===== src/rtl/microwave_timer.sv =====
// microwave_timer: MM:SS BCD countdown with keypad shift entry and a per-second prescaler.
module microwave_timer #(
  parameter int TICKS_PER_SEC = 1000000,
  parameter int PRE_W = 20
) (
  input  logic       clk,
  input  logic       rst,
  input  logic       en,
  input  logic       clearn,
  input  logic       key_valid,
  input  logic [3:0] key_digit,
  output logic [3:0] min_tens,
  output logic [3:0] min_ones,
  output logic [3:0] sec_tens,
  output logic [3:0] sec_ones,
  output logic       timer_done,
  output logic       running
);
  logic [3:0] mt_q, mo_q, st_q, so_q, mt_d, mo_d, st_d, so_d;
  logic [PRE_W-1:0] pre_q, pre_d;
  logic zero, tick, b_st, b_mo;
  always_comb begin
    zero = {mt_q, mo_q, st_q, so_q} == 16'd0;
    tick = pre_q == PRE_W'(TICKS_PER_SEC - 1);
    b_st = so_q == 4'd0;
    b_mo = b_st && st_q == 4'd0;
    mt_d = mt_q;
    mo_d = mo_q;
    st_d = st_q;
    so_d = so_q;
    pre_d = pre_q;
    if (!clearn) begin
      {mt_d, mo_d, st_d, so_d} = 16'd0;
      pre_d = '0;
    end else if (key_valid && !en && key_digit <= 4'd9) begin
      {mt_d, mo_d, st_d, so_d} = {mo_q, st_q, so_q, key_digit};
    end else if (en && !zero) begin
      // prescaler is left untouched whenever en is low so a paused second resumes where it stopped
      pre_d = tick ? '0 : pre_q + PRE_W'(1);
      if (tick) begin
        so_d = b_st ? 4'd9 : so_q - 4'd1;
        st_d = b_st ? (st_q == 4'd0 ? 4'd5 : st_q - 4'd1) : st_q;
        mo_d = b_mo ? (mo_q == 4'd0 ? 4'd9 : mo_q - 4'd1) : mo_q;
        mt_d = (b_mo && mo_q == 4'd0) ? mt_q - 4'd1 : mt_q;
      end
    end
  end
  always_ff @(posedge clk) begin
    if (rst) begin
      {mt_q, mo_q, st_q, so_q} <= 16'd0;
      pre_q <= '0;
    end else begin
      {mt_q, mo_q, st_q, so_q} <= {mt_d, mo_d, st_d, so_d};
      pre_q <= pre_d;
    end
  end
  assign min_tens = mt_q;
  assign min_ones = mo_q;
  assign sec_tens = st_q;
  assign sec_ones = so_q;
  assign timer_done = zero;
  assign running = en & ~zero;
endmodule

===== config.mk =====
export PLATFORM = ihp-sg13g2
export DESIGN_NAME = microwave_timer
export DESIGN_NICKNAME = d
export VERILOG_FILES = /design/src/rtl/microwave_timer.sv
export SDC_FILE = /design/constraint.sdc
export NUM_CORES = 1
export LEC_CHECK = 0
export ABC_AREA = 0
export BUFFER_PORTS_ARGS = -buffer_cell sg13g2_buf_4
export CORE_MARGIN = 24
export CORE_UTILIZATION = 62
export DETAILED_ROUTE_END_ITERATION = 10
export PLACE_DENSITY = 0.94
export SKIP_CTS_REPAIR_TIMING = 1
export SLEW_MARGIN = 20
export SYNTH_ARGS = -nofsm -noshare
export SYNTH_HDL_FRONTEND = slang
export SYNTH_SLANG_ARGS = --single-unit

===== constraint.sdc =====
create_clock -name clk -period 3.6 [get_ports clk]
set_input_delay 0.18 -clock clk [delete_from_list [all_inputs] [get_ports clk]]
set_output_delay 0.18 -clock clk [all_outputs]
set_load 0.05 [all_outputs]

===== ihp-sg13g2_excerpts/config.mk =====
# Some lines of ihp-sg13g2/config.mk
# The design's config.mk overrides what is set with ?=.
export DONT_USE_CELLS += \
sg13g2_lgcp_1 \
sg13g2_sighold \
sg13g2_slgcp_1 \
sg13g2_dfrbp_2
export IO_PLACER_V ?= Metal2
export IO_PLACER_H ?= Metal3
export MIN_ROUTING_LAYER    ?= Metal2
export MAX_ROUTING_LAYER    ?= Metal5

===== ihp-sg13g2_excerpts/tech.lef =====
# Some lines of ihp-sg13g2/lef/sg13g2_tech.lef
LAYER Metal1
  TYPE ROUTING ;
  DIRECTION HORIZONTAL ;
  PITCH 0.42 ;
  WIDTH 0.16 ;
END Metal1
LAYER Metal2
  TYPE ROUTING ;
  DIRECTION VERTICAL ;
  PITCH 0.48 ;
  WIDTH 0.20 ;
END Metal2
LAYER Metal3
  TYPE ROUTING ;
  DIRECTION HORIZONTAL ;
  PITCH 0.42 ;
  WIDTH 0.20 ;
END Metal3
LAYER Metal4
  TYPE ROUTING ;
  DIRECTION VERTICAL ;
  PITCH 0.48 ;
  WIDTH 0.20 ;
END Metal4
LAYER Metal5
  TYPE ROUTING ;
  DIRECTION HORIZONTAL ;
  PITCH 0.42 ;
  WIDTH 0.20 ;
END Metal5
# Some lines of ihp-sg13g2/lef/sg13g2_stdcell.lef
SITE CoreSite
  CLASS CORE ;
  SIZE 0.48 BY 3.78 ;
END CoreSite

===== ihp-sg13g2_excerpts/setRC.tcl =====
# Some lines of ihp-sg13g2/setRC.tcl
# Resistance in kohm and capacitance in pF, per um of wire. Final timing uses extracted values instead.
set_layer_rc -layer Metal2 -resistance 2.53519E-03 -capacitance 1.69121E-04
set_layer_rc -layer Metal3 -resistance 1.54329E-03 -capacitance 1.82832E-04
set_layer_rc -layer Metal4 -resistance 6.31424E-04 -capacitance 1.66454E-04
set_layer_rc -layer Metal5 -resistance 6.84051E-04 -capacitance 8.57431E-05
set_wire_rc -signal -resistance 2.07259E-03 -capacitance 1.73072E-04
set_wire_rc -clock -resistance 2.48603E-03 -capacitance 1.44812E-04

===== ihp-sg13g2_excerpts/cells.lib =====
/* Parts of the Liberty data used for synthesis and timing (excerpt, values as in the source). It
   holds, for a selection of cell families, the type with the most instances after synthesis of run
   1. It also covers part of the worst setup path after synthesis of run 1. Delay tables are given
   for some arcs of that path. Where several tables fit an arc's edges, the slowest sets its delay;
   tables that set no delay on this path are left out. The other tables are samples, cut to their
   first index points. Other cells, attributes and tables are omitted. */
/* ihp-sg13g2/lib/sg13g2_stdcell_typ_1p20V_25C.lib */
library (sg13g2_stdcell_typ_1p20V_25C) {
  delay_model : table_lookup;
  capacitive_load_unit (1,pf);
  leakage_power_unit : "1pW";
  time_unit : "1ns";
  voltage_unit : "1V";
  input_threshold_pct_fall : 50;
  input_threshold_pct_rise : 50;
  nom_temperature : 25;
  nom_voltage : 1.2;
  output_threshold_pct_fall : 50;
  output_threshold_pct_rise : 50;
  slew_lower_threshold_pct_fall : 20;
  slew_lower_threshold_pct_rise : 20;
  slew_upper_threshold_pct_fall : 80;
  slew_upper_threshold_pct_rise : 80;
  operating_conditions (sg13g2_stdcell_typ_1p20V_25C) {
    process : 1;
    temperature : 25;
    voltage : 1.2;
  }
  power_lut_template (POWER_7x7ds1) {
    variable_1 : input_transition_time;
    variable_2 : total_output_net_capacitance;
  }
  lu_table_template (TIMING_DELAY_7x7ds1) {
    variable_1 : input_net_transition;
    variable_2 : total_output_net_capacitance;
  }
  power_lut_template (passive_POWER_7x1ds1) {
    variable_1 : input_transition_time;
  }
  cell (sg13g2_a21oi_1) {
    area : 9.072;
    cell_leakage_power : 114.477;
    pin (Y) {
      direction : "output";
      function : "!((A1*A2)+B1)";
      max_capacitance : 0.3;
      timing () {
        related_pin : "A1";
        timing_sense : negative_unate;
        timing_type : combinational;
        cell_rise (TIMING_DELAY_7x7ds1) {
          index_1 ("0.0186, 0.0966, 0.174, 0.3294, 0.6408, 1.263, 2.5074");
          index_2 ("0.001, 0.0234, 0.039, 0.0648, 0.108, 0.18, 0.3");
          values ( \
            "0.0469102, 0.178703, 0.268736, 0.417645, 0.666346, 1.08112, 1.77306", \
            "0.0726478, 0.211162, 0.301619, 0.450773, 0.700058, 1.11469, 1.80719", \
            "0.0867366, 0.238452, 0.33006, 0.479457, 0.728737, 1.14493, 1.8359", \
            "0.104241, 0.286579, 0.384197, 0.536899, 0.787412, 1.20277, 1.8944", \
            "0.123357, 0.362764, 0.476565, 0.644055, 0.90416, 1.32262, 2.015", \
            "0.142695, 0.469674, 0.613915, 0.814119, 1.10644, 1.5496, 2.25152", \
            "0.167298, 0.610371, 0.806202, 1.06678, 1.42268, 1.93598, 2.69387" \
          );
        }
      }
    }
    pin (A1) {
      direction : "input";
      capacitance : 0.00301392;
    }
    pin (A2) {
      direction : "input";
      capacitance : 0.00304949;
    }
    pin (B1) {
      direction : "input";
      capacitance : 0.00287829;
    }
  }
  cell (sg13g2_dfrbpq_1) {
    area : 48.9888;
    cell_leakage_power : 510.516;
    pin (Q) {
      direction : "output";
      function : "IQ";
      max_capacitance : 0.3;
      timing () {
        related_pin : "CLK";
        timing_sense : non_unate;
        timing_type : rising_edge;
        cell_rise (TIMING_DELAY_7x7ds1) {
          index_1 ("0.0186, 0.0966, 0.174, 0.3294, 0.6408, 1.263, 2.5074");
          index_2 ("0.001, 0.0234, 0.039, 0.0648, 0.108, 0.18, 0.3");
          values ( \
            "0.156312, 0.221556, 0.264872, 0.336742, 0.456284, 0.655461, 0.98727", \
            "0.193883, 0.259702, 0.303134, 0.374646, 0.494267, 0.693571, 1.02603", \
            "0.219552, 0.28525, 0.328671, 0.400172, 0.519756, 0.718981, 1.05283", \
            "0.258003, 0.323679, 0.367198, 0.438686, 0.558207, 0.75734, 1.0894", \
            "0.313349, 0.378983, 0.422406, 0.494019, 0.613563, 0.812697, 1.14462", \
            "0.389671, 0.455303, 0.498808, 0.570266, 0.689911, 0.889149, 1.22102", \
            "0.492522, 0.55849, 0.601935, 0.673454, 0.793027, 0.992345, 1.32417" \
          );
        }
      }
    }
    pin (CLK) {
      direction : "input";
      capacitance : 0.00276968;
      internal_power () {
        rise_power (passive_POWER_7x1ds1) {
          index_1 ("0.0186, 0.0966, 0.174");
          values ( \
            "0.0110468, 0.0106605, 0.0106869" \
          );
        }
      }
    }
    pin (D) {
      direction : "input";
      capacitance : 0.00141962;
    }
    pin (RESET_B) {
      direction : "input";
      capacitance : 0.00508666;
    }
    ff (IQ,IQN) {
      clear : "RESET_B'";
      clocked_on : "CLK";
      next_state : "D";
    }
  }
  cell (sg13g2_nand3_1) {
    area : 9.072;
    cell_leakage_power : 87.1848;
    pin (Y) {
      direction : "output";
      function : "!(A*B*C)";
      max_capacitance : 0.3;
    }
    pin (A) {
      direction : "input";
      capacitance : 0.00287977;
    }
    pin (B) {
      direction : "input";
      capacitance : 0.00300949;
    }
    pin (C) {
      direction : "input";
      capacitance : 0.00297917;
    }
  }
  cell (sg13g2_nor2_1) {
    area : 7.2576;
    cell_leakage_power : 82.9235;
    pin (Y) {
      direction : "output";
      function : "!(A+B)";
      max_capacitance : 0.3;
      internal_power () {
        related_pin : "B";
        rise_power (POWER_7x7ds1) {
          index_1 ("0.0186, 0.0966, 0.174");
          index_2 ("0.001, 0.0234, 0.039");
          values ( \
            "0.00214703, 0.00254861, 0.00255102", \
            "0.00206685, 0.00230515, 0.00233929", \
            "0.00221496, 0.00228389, 0.00230219" \
          );
        }
      }
    }
    pin (A) {
      direction : "input";
      capacitance : 0.00304068;
    }
    pin (B) {
      direction : "input";
      capacitance : 0.00291906;
    }
  }
  cell (sg13g2_o21ai_1) {
    area : 9.072;
    cell_leakage_power : 126.64;
    pin (Y) {
      direction : "output";
      function : "!((A1+A2)*B1)";
      max_capacitance : 0.3;
    }
    pin (A1) {
      direction : "input";
      capacitance : 0.00337155;
    }
    pin (A2) {
      direction : "input";
      capacitance : 0.0033406;
    }
    pin (B1) {
      direction : "input";
      capacitance : 0.00320963;
    }
  }
  cell (sg13g2_xor2_1) {
    area : 14.5152;
    pin (X) {
      direction : "output";
      function : "(A^B)";
      max_capacitance : 0.3;
      timing () {
        related_pin : "B";
        timing_sense : positive_unate;
        timing_type : combinational;
        when : "!A";
        cell_fall (TIMING_DELAY_7x7ds1) {
          index_1 ("0.0186, 0.0966, 0.174, 0.3294, 0.6408, 1.263, 2.5074");
          index_2 ("0.001, 0.0234, 0.039, 0.0648, 0.108, 0.18, 0.3");
          values ( \
            "0.0809645, 0.141876, 0.177067, 0.234528, 0.330408, 0.490294, 0.756544", \
            "0.112178, 0.174534, 0.210026, 0.267472, 0.363279, 0.522967, 0.78912", \
            "0.133433, 0.197358, 0.233275, 0.290774, 0.386687, 0.546587, 0.812502", \
            "0.163567, 0.230612, 0.266597, 0.324382, 0.420676, 0.5805, 0.846538", \
            "0.203263, 0.277128, 0.313833, 0.37142, 0.467291, 0.6271, 0.893498", \
            "0.253888, 0.337879, 0.376417, 0.43392, 0.530161, 0.689753, 0.955462", \
            "0.313236, 0.417072, 0.460775, 0.52154, 0.618794, 0.779204, 1.04564" \
          );
        }
      }
    }
    pin (A) {
      direction : "input";
      capacitance : 0.00574527;
    }
    pin (B) {
      direction : "input";
      capacitance : 0.00513561;
    }
  }
}

* Word-level counts from Yosys, hierarchy flattened *
Index checks and enable logic that the tools add are counted.

storage, ports and cells
  bits in registers = 36
  latch bits = 0
  memory bits (writable) = 0
  bits in read-only memories = 0
  input bits = 9
  output and inout bits = 18
  logic and storage cells = 57
  memories kept = 0

cells by class
  add/sub/neg operators = 5
  $mul = 0
  divide/modulo/power cells = 0
  order comparisons = 1
  equality and inequality tests = 1
  shift operators = 0
  muxes and demuxes = 19
  bitwise gates (word level) = 4
  reduce and logical (&&, ||, !) cells = 22

operator list
  kind                                                    number
  two-way mux 4 bit                                       18
  adder 20 x 1 -> 20 bit (second input constant)          1
  == test 20 bit (second input constant)                  1
  two-way mux 20 bit                                      1
  zero test 16 bit                                        1
  subtractor 4 x 1 -> 4 bit (second input constant)       4
  zero test 4 bit                                         3
  nonzero test 2 bit                                      5
  AND reduction 3 bit                                     3
  logical AND 1 bit                                       5
  less-or-equal comparator 4 bit (second input constant)  1
  AND reduction 2 bit                                     2
  inverter 1 bit                                          3
  zero test 1 bit                                         2
  OR reduction 2 bit                                      1
  AND 1 bit                                               1

* Longest topological paths before layout *
Gate-level depths: netlist of run 1.

  depth after elaboration = 7
  gate-level depth with buffers = 7
  mapped depth without buffers = 6

* Least setup slack after synthesis of run 1 *
OpenSTA, ideal clock, no wires.

  path type = register -> register
  start = register so_q[0], in the netlist sec_ones[0]
  end = register pre_q[5]
  library setup time = 122 ps
  arrival = 1521 ps
  required time = 3478 ps
  path slack = 1957 ps
  stages on the path, launching flop included = 7
  buffers on the path = 0
  clock period less this slack = 1643 ps
  cell sequence = dfrbpq_1 > nor4_2 > and4_1 > a21oi_1 > nand4_1 > xor2_1 > nor2_1

on the way
  cells in the longest elaborated chain, start to end = 4

ends and longest elaborated chain
  item                                  RTL line  RTL
  start: declaration                    19        logic [3:0] mt_q, mo_q, st_q, so_q, mt_d, mo_d, st_d, so_d;
  start signal: assignment              53        {mt_q, mo_q, st_q, so_q} <= {mt_d, mo_d, st_d, so_d};
  zero test 16 bit                      23        zero = {mt_q, mo_q, st_q, so_q} == 16'd0;
  zero test 1 bit                       37        end else if (en && !zero) begin
  logical AND 1 bit                     37
  AND reduction 2 bit (no source line)  -
  end signal: assignment                54        pre_q <= pre_d;
  end: declaration                      20        logic [PRE_W-1:0] pre_q, pre_d;

Every way passes these cells.
A chain may end at the register's enable or synchronous reset.

* Worst setup path after layout of run 1 *
  start = register so_q[0], in the netlist sec_ones[0]
  end = register so_q[2], in the netlist sec_ones[2]

on the way
  cells in the longest elaborated chain, start to end = 5
  elaborated cells between the ends (all ways) = 11
  those cells by class = add/sub: 1; mux: 4; reduce/logical: 6

ends and longest elaborated chain
  item                                                             RTL line  RTL
  subtractor 4 x 1 -> 4 bit (tied with other cells)                41        so_d = b_st ? 4'd9 : so_q - 4'd1;
  two-way mux 4 bit / zero test 1 bit (equally long branches)      41, 37
  two-way mux 4 bit / logical AND 1 bit (equally long branches)    40, 37
  two-way mux 4 bit / nonzero test 2 bit (equally long branches)   -
  two-way mux 4 bit / AND reduction 2 bit (equally long branches)  -

Several ways; a longest one is shown, not always the timed one. The select of a mux whose other input is x is not followed.

* Use of the excerpt's cells after synthesis of run 1 *
instances and area
  cell type                      number  total area (um2)
  dfrbpq_1                       36      1763.6
  nor2_1                         34      246.8
  nand3_1                        21      190.5
  a21oi_1                        19      172.4
  o21ai_1                        18      163.3
  xor2_1                         14      203.2
  types not in the excerpt (21)  94      981.6
  all cells                      236     3721.3

* Slew, load and delay along the worst setup path after synthesis of run 1 *
OpenSTA, ideal clock, no wires.

start of the path
  path type = register -> register
  clock arrival at the launching flip-flop = 0.0000 ns

arcs
  cell type  timing arc  edge in and out  input slew (ns)  load capacitance (pF)  arc delay (ns)  output arrival (ns)
  dfrbpq_1   CLK -> Q    rise -> rise     0.0000           0.0700                 0.3422          0.3422
  nor4_2     A -> Y      rise -> fall     0.2900           0.0193                 0.1474          0.4896
  and4_1     B -> X      fall -> fall     0.1012           0.0116                 0.1360          0.6256
  a21oi_1    A1 -> Y     fall -> rise     0.0499           0.0732                 0.4794          1.1049
  nand4_1    B -> Y      rise -> fall     0.6208           0.0050                 0.2271          1.3320
  xor2_1     B -> X      fall -> fall     0.1698           0.0028                 0.1375          1.4695
  nor2_1     B -> Y      fall -> rise     0.0643           0.0014                 0.0514          1.5209

at the end point
  arrival = 1.5209 ns
  required time = 3.4777 ns
  path slack = 1.9568 ns

==> metrics.md, run 1 <==
| Metric | Value |
|---|---|
| Outcome | `finished, final reports clean` |
| Pins over their fanout limit | `0` |
| Metal4 Wirelength | `216 um` |
| Final net count | `320` |
| First-pass GRT wire length | `11,200 um` |
| Worst VDD drop | `1440 uV` |
| Largest family of logic cells by synthesized area | `simple AND/OR/NAND/NOR gates` |
| TritonCTS Buffers | `9` |
| Chip Height | `125 um` |
| PnR Total Power | `0.793 mW` |
| Placed inst area | `4370 um^2` |
| Post-layout instance area | `4530 um^2` |
| Mux contribution to synthesized area | `0` |
| Share of cells above drive strength 1 | `0.131` |
| RSZ-0062 raised after global routing | `no` |
| Clock Pin Slew Worst Setup and Hold Paths | `40 ps` |
| Critical path class | `reg2reg` |
| Crit-path cells | `nor4_2 > and4_1 > a21oi_1 > buf_1 > and2_1 > o21ai_1 > o21ai_1` |
| Seq/Total Area, Yosys | `0.474` |
| Vias in the first global route | `1,849` |
| Post-synthesis cell area | `3720 um^2` |
| Remaining antenna violation count | `0` |
| GRT overflow | `0` |
| Initial Utilization | `0.670` |
| Well Taps | `0` |
| Gr usage total | `0.0628` |
| Final Hold Violating Endpoints | `0` |
| Later-pin clock latency in the skew report | `220 ps` |
| Drt wl/cell | `21.6 um` |
| Xor/xnor share of the synthesized area | `0.0975` |
| Max Clock Freq | `612 MHz` |
| Root Buffer | `buf_4` |
| Die W | `125 um` |
| Pleak | `85.7 nW` |
| HPWL after DPL | `5120 um` |
| Syn Area/Cell | `15.8 um^2` |
| Iter 0 DRT Violations | `110` |
| H-tree depth | `3` |
| Die area | `15,700 um^2` |
| Slowest stage cell, crit path | `nor4_2` |
| Antenna violations before repair | `0` |
| Simple-gate share of the synthesized area | `0.297` |
| Fin crit period | `1630 ps` |
| CTS tree | `built` |
| Yosys reg bits | `36` |
| Crit path buffers/inverters | `1` |
| Max-Cap Viols | `0` |
| Clock Path Buffers | `2` |
| # port buffers | `26` |
| CP max stage delay | `320 ps` |
| DR WL Metal3 | `2970 um` |
| Max-slew violations | `0` |
| Period utilization | `0.454` |
| Vias | `1,839` |
| Worst-margin pin slew | `345 ps` |
| Crit. End Element | `register` |
| WL Metal2 | `3560 um` |
| Residual DRC | `0` |
| Routability congestion estimate | `0.510` |
| Crit start category | `register` |
| Core area | `5550 um^2` |
| Synth top area cells | `dfrbpq_1 47%, nor2_1 6.6%, xor2_1 5.5%` |
| CP Data Arrival Time | `1730 ps` |
| Pre-Repair DR Iteration Count | `4` |
| Vias/cell | `5.88` |
| Clock Skew | `3.16 ps` |
| Site Rows | `19` |
| Largest net degree at the start of global routing | `9` |
| Syn Inst Count | `236` |
| Max FO, Critical Path | `8` |
| Total clock sinks | `36` |
| Antenna cells | `0` |
| Critical path's most frequent cell | `o21ai_1` |
| Post-synth top area cell | `dfrbpq_1` |
| Relative slew margins | `0.862` |
| Area growth from synthesis to layout | `21.6%` |
| Setup TNS | `0 ps` |
| CP top delay family | `simple AND/OR/NAND/NOR gates` |
| Synth warn | `1` |
| I/O pin cnt | `27` |
| Req. time, crit path | `3700 ps` |
| Synth top area share | `0.474` |
| Drt total wl | `6750 um` |
| Worst min path class | `in2reg` |
| Compound-cell area share of the yosys netlist | `0.104` |
| Dominant synthesized flop cell | `dfrbpq_1` |
| Netlist cell types | `27` |
| PD cells | `175 nW/um^2` |
| Number of setup violations in the final report | `0` |
final cells by class:
cell class / count / area [um^2]
fill: 237 / 1020
multi-input combinational: 184 / 1850
tie: 36 / 261
inverter: 7 / 38.1
sequential: 36 / 1760
timing repair buffer: 37 / 457
clock inverter: 4 / 21.8
clock buffer: 9 / 131
registers in the layout, summed over array words and instances, names as in the netlist:
register and count:
min_ones 4, min_tens 4, pre_q 20, sec_ones 4
sec_tens 4
cells by family (layout without fill, tap and decap cells):
family | after synthesis | after routing
simple gates | 118 | 118
buf+inv | 15 | 57
flops | 36 | 36
compound gates | 41 | 41
other cells | 1 | 36
xor+xnor | 25 | 25
synthesized netlist by cell type, types with 2 or more instances:
library cell	n
nand3_1	21
or4_1	2
o21ai_1	18
a21oi_1	19
nand4_1	13
xor2_1	14
nor4_2	4
nand2b_1	2
xnor2_1	11
nor2_1	34
nand2_1	13
nor2b_1	3
dfrbpq_1	36
a21o_1	2
and2_1	6
nor4_1	6
or3_1	4
nor3_1	6
inv_1	7
buf_1	8
cells in the final DEF, fill, tap and decap left out:
master | Yosys | routed
nor2b_1 | 3 | 3
nor2_1 | 34 | 34
xnor2_1 | 11 | 11
nand4_1 | 13 | 13
dfrbpq_1 | 36 | 36
buf_1 | 8 | 11
or4_1 | 2 | 2
or2_2 | 1 | 1
a21o_1 | 2 | 2
nand3_1 | 21 | 21
nor4_2 | 4 | 4
inv_1 | 7 | 11
a21oi_1 | 19 | 19
nor3_1 | 6 | 6
or2_1 | 1 | 1
a22oi_1 | 1 | 1
nand2_2 | 1 | 1
a221oi_1 | 1 | 1
and4_1 | 1 | 1
nand2b_1 | 2 | 2
nand2_1 | 13 | 13
nor4_1 | 6 | 6
or3_1 | 4 | 4
buf_4 | 0 | 35
xor2_1 | 14 | 14
tiehi | 1 | 36
and2_1 | 6 | 6
o21ai_1 | 18 | 18
stage by stage:
stage                     setup slack (ps)  utilization  std cells  hold slack (ps)
after detailed placement              1990        0.788        300              318
final                                 1970        0.816        313              168
after global placement                2060        0.788        300              313
after floorplan                       1960            -        271              299
after CTS                             1970        0.816        313              155
after global routing                  1830        0.816        313              161
report_power, final:
group	switching, mW	total (mW)	internal (mW)
registers	0.00356	0.548	0.545
logic	0.0390	0.0595	0.0205
clock network	0.0904	0.185	0.0948
total	0.133	0.793	0.660
routing by layer:
| metal | up-vias | track usage | share of wire |
|---|---|---|---|
| Metal1 | 976 | - | - |
| Metal5 | - | 0 | 0 |
| Metal3 | 42 | 0.0957 | 0.44 |
| Metal4 | 0 | 0 | 0.032 |
| Metal2 | 821 | 0.163 | 0.53 |
final timing paths:
| path | start | endpoint | slack [ps] | depth (start not counted) |
|---|---|---|---|---|
| min reg2reg | pre_q[18] | pre_q[18] | 320 | 2 |
| max reg2reg | sec_ones[0] | sec_ones[2] | 1970 | 7 |
| max | sec_ones[0] | sec_ones[2] | 1970 | 7 |
| min | key_digit[0] | sec_ones[0] | 170 | 3 |
worst register-to-register path, delay by kind of cell, from the launching register on:
kind | cells | stage delay (ps)
AO/OA/AOI/OAI | 3 | 360
buffers and inverters | 1 | 180
AND/OR/NAND/NOR | 3 | 740
flip-flops | 1 | 230
(Power assumes the default switching activity.)
==> run 2: changes to the inputs <==
--- a/config.mk
+++ b/config.mk
@@ -8,9 +8,9 @@
 export ABC_AREA = 0
 export BUFFER_PORTS_ARGS = -buffer_cell sg13g2_buf_4
 export CORE_MARGIN = 24
-export CORE_UTILIZATION = 62
+export CORE_UTILIZATION = 52
 export DETAILED_ROUTE_END_ITERATION = 10
-export PLACE_DENSITY = 0.94
+export PLACE_DENSITY = 0.85
 export SKIP_CTS_REPAIR_TIMING = 1
 export SLEW_MARGIN = 20
 export SYNTH_ARGS = -nofsm -noshare
==> constraint.sdc (replaced) <==
create_clock -name clk -period 1.3 [get_ports clk]
set_input_delay 0.065 -clock clk [delete_from_list [all_inputs] [get_ports clk]]
set_output_delay 0.065 -clock clk [all_outputs]
set_load 0.05 [all_outputs]
==> run 2 against run 1 <==
Effect of this change:
- the run now ends with negative setup slack unresolved
- via count increased by 11%
- global-route usage decreased by 0.70 points
- clock power increased to 3.0 times the previous value
- sequential power rose to 2.8 times the previous value
- largest power group unchanged
- cell count increased by 17%
- hold slack got worse by 130 ps
- register-to-register slack got worse by 2000 ps
- combinational power grew to 3.7 times the previous value
- critical endpoint is now sec_tens[0]
- flip-flop and latch count unchanged
- utilization decreased by 5.7 points
- first-iteration DRC count grew 40%
==> metrics.md, run 2 (synthesized netlist as in run 1, its figures left out) <==
| Metric | Value |
|---|---|
| Outcome | `complete, but fails checks` |
| Failing checks | `negative setup slack` |
| Seq pwr share | `0.662 (-0.030)` |
| I/O pin cnt | `27 (unchanged)` |
| Total clock sinks | `36 (unchanged)` |
| Setup TNS | `-417 ps (-417 ps)` |
| FF-to-FF End | `sec_tens[0]` |
| Hold Crit Start | `key_digit[0]` |
| Share of cells above drive strength 1 | `0.213 (+0.0821)` |
| Well Taps | `0 (unchanged)` |
| Antenna violations before repair | `0 (unchanged)` |
| Cells on worst reg2reg path | `8 (+1)` |
| CTS tree | `built` |
| Max Clock Freq | `740 MHz (+21%)` |
| Chip Height | `133 um (+5.7%)` |
| DR WL Metal3 | `3310 um (+12%)` |
| TritonCTS Buffers | `9 (unchanged)` |
| Vias in the first global route | `1,970 (+6.5%)` |
| Antenna cells | `0 (unchanged)` |
| Clock Path Buffers | `2 (unchanged)` |
| HPWL after DPL | `5450 um (+6.5%)` |
| Core area | `6710 um^2 (+21%)` |
| Final net count | `370 (+16%)` |
| Clock Pin Slew Worst Setup and Hold Paths | `40 ps (about the same)` |
| Worst VDD drop | `14,000 uV (+870%)` |
| NetSw | `0.403 mW (+200%)` |
| Sw Share | `0.176 (+0.00841)` |
| # port buffers | `26 (unchanged)` |
| Pleak | `134 nW (+56%)` |
| Most frequent cells in the layout | `53 x buf_1, 36 x tiehi, 34 x buf_4` |
| PnR Total Power | `2.29 mW (+190%)` |
| Clock Skew | `9.58 ps (+6.42 ps)` |
| Drt wl/cell | `20.7 um (-4.1%)` |
| Worst hold path depth | `3 (unchanged)` |
| Vias/cell | `5.60 (-4.8%)` |
| Biggest register | `pre_q` |
| First-pass GRT wire length | `11,200 um (+0.13%)` |
| WL Metal2 | `3960 um (+11%)` |
| Area of the multi-input gates | `1930 um^2 (+4.2%)` |
| Seq. cell area | `1790 um^2 (+1.3%)` |
| Max FO, Critical Path | `4 (-4)` |
| Remaining antenna violation count | `0 (unchanged)` |
| Top Metal Used | `Metal4` |
| Worst setup margin | `-50.9 ps (-2020 ps)` |
| Residual DRC | `0 (unchanged)` |
| GRT overflow | `0 (unchanged)` |
| Iter 0 DRT Violations | `154 (+40%)` |
| Commonest non-fill, non-tap cell in the layout | `buf_1` |
| Critical path class | `reg2reg` |
| Metal4 Wirelength | `296 um (+37%)` |
| WHS Endpoint | `sec_ones[0]` |
| Die W | `133 um (+5.7%)` |
| Logic pwr share | `0.096 (+0.021)` |
| Period utilization | `1.04 (+0.585)` |
| CP Data Arrival Time | `1450 ps (-280 ps)` |
| Area growth from synthesis to layout | `36.7%` |
| Site Rows | `21 (+2)` |
| Gr usage total | `0.0558 (-0.00705)` |
| CP startpoint | `pre_q[7]` |
| Drt total wl | `7570 um (+12%)` |
| Max-Cap Viols | `0 (unchanged)` |
| Largest net degree at the start of global routing | `9 (unchanged)` |
| Internal power consumption | `1.89 mW (+190%)` |
| Vias | `2,048 (+11%)` |
| Root Buffer | `buf_4` |
| Req. time, crit path | `1400 ps (-2300 ps)` |
| Worst-margin pin slew | `266 ps (-79.4 ps)` |
| Max FFs per register | `20 (unchanged)` |
| Pins over their fanout limit | `0 (unchanged)` |
| Final Hold Violating Endpoints | `0 (unchanged)` |
| PD cells | `450 nW/um^2 (+160%)` |
| Reg-to-Reg Start | `pre_q[7]` |
| Number of setup violations in the final report | `16 (+16)` |
| Fin crit period | `1350 ps (-284 ps)` |
| Pre-Repair DR Iteration Count | `4 (unchanged)` |
| Crit. End Element | `register` |
| Fill count | `287 (+21%)` |
| Initial Utilization | `0.555 (-0.116)` |
| Reg2Reg Setup Slack | `-50 ps (-2020 ps)` |
| Clock power frac | `0.243 (+0.010)` |
| Worst slack, placed | `-20.2 ps (-2010 ps)` |
| H-tree depth | `3 (unchanged)` |
| Relative slew margins | `0.894 (+0.0317)` |
| Routability congestion estimate | `0.494 (-3.0%)` |
| Die area | `17,600 um^2 (+12%)` |
| Worst min path class | `in2reg` |
| Max-slew violations | `0 (unchanged)` |
| Later-pin clock latency in the skew report | `220 ps (about the same)` |
| RSZ-0062 raised after global routing | `yes` |
| Crit start category | `register` |
[run 2: worst max path at each step]
stage	endpoint	slack (ps)	depth (start not counted)
3_3_place_gp	pre_q[15]	40	8
4_1_cts	min_tens[0]	-50	7
3_5_place_dp	min_tens[0]	-20	7
2_1_floorplan	pre_q[19]	-60	6
6_report	sec_tens[0]	-50	8
5_1_grt	sec_tens[0]	-120	8
[run 2: cell type report]
class                      count  area share
clock buffer                  12      0.0300
timing repair buffer          87       0.176
clock inverter                 4     0.00428
multi-input combinational    184       0.380
inverter                       7     0.00749
sequential                    36       0.351
tie                           36      0.0514
[run 2: worst max-delay path, cell delays in order, from the launching register on]
cell and delay (ps):
dfrbpq_2 190, nor4_2 140, nand4_1 140, nor4_2 180
buf_2 150, buf_8 90, nand3_1 130, xor2_1 140
a21oi_1 70
[run 2: metal layers]
| metal | track usage | vias up |
|---|---|---|
| Metal1 | - | 1084 |
| Metal2 | 0.130 | 906 |
| Metal3 | 0.0963 | 58 |
| Metal4 | 0.000522 | 0 |
| Metal5 | 0 | - |
[run 2: through the flow]
stage | cell area [um^2] | utilization | cells | hold WS (ps)
after floorplan | 4030 | - | 271 | 195
after global placement | 4680 | 0.698 | 334 | 262
after detailed placement | 4680 | 0.698 | 334 | 266
after CTS | 4860 | 0.724 | 350 | 30.5
after global routing | 5090 | 0.758 | 366 | 27.6
final | 5090 | 0.758 | 366 | 41.3
[run 2: power groups by stage]
stage	Sequential [mW]	Clock [mW]	Combinational [mW]
floorplan	1.55	0	0.0955
global placement	1.53	0	0.182
detailed placement	1.53	0	0.183
CTS	1.51	0.573	0.184
global route	1.51	0.627	0.238
finish	1.51	0.555	0.219
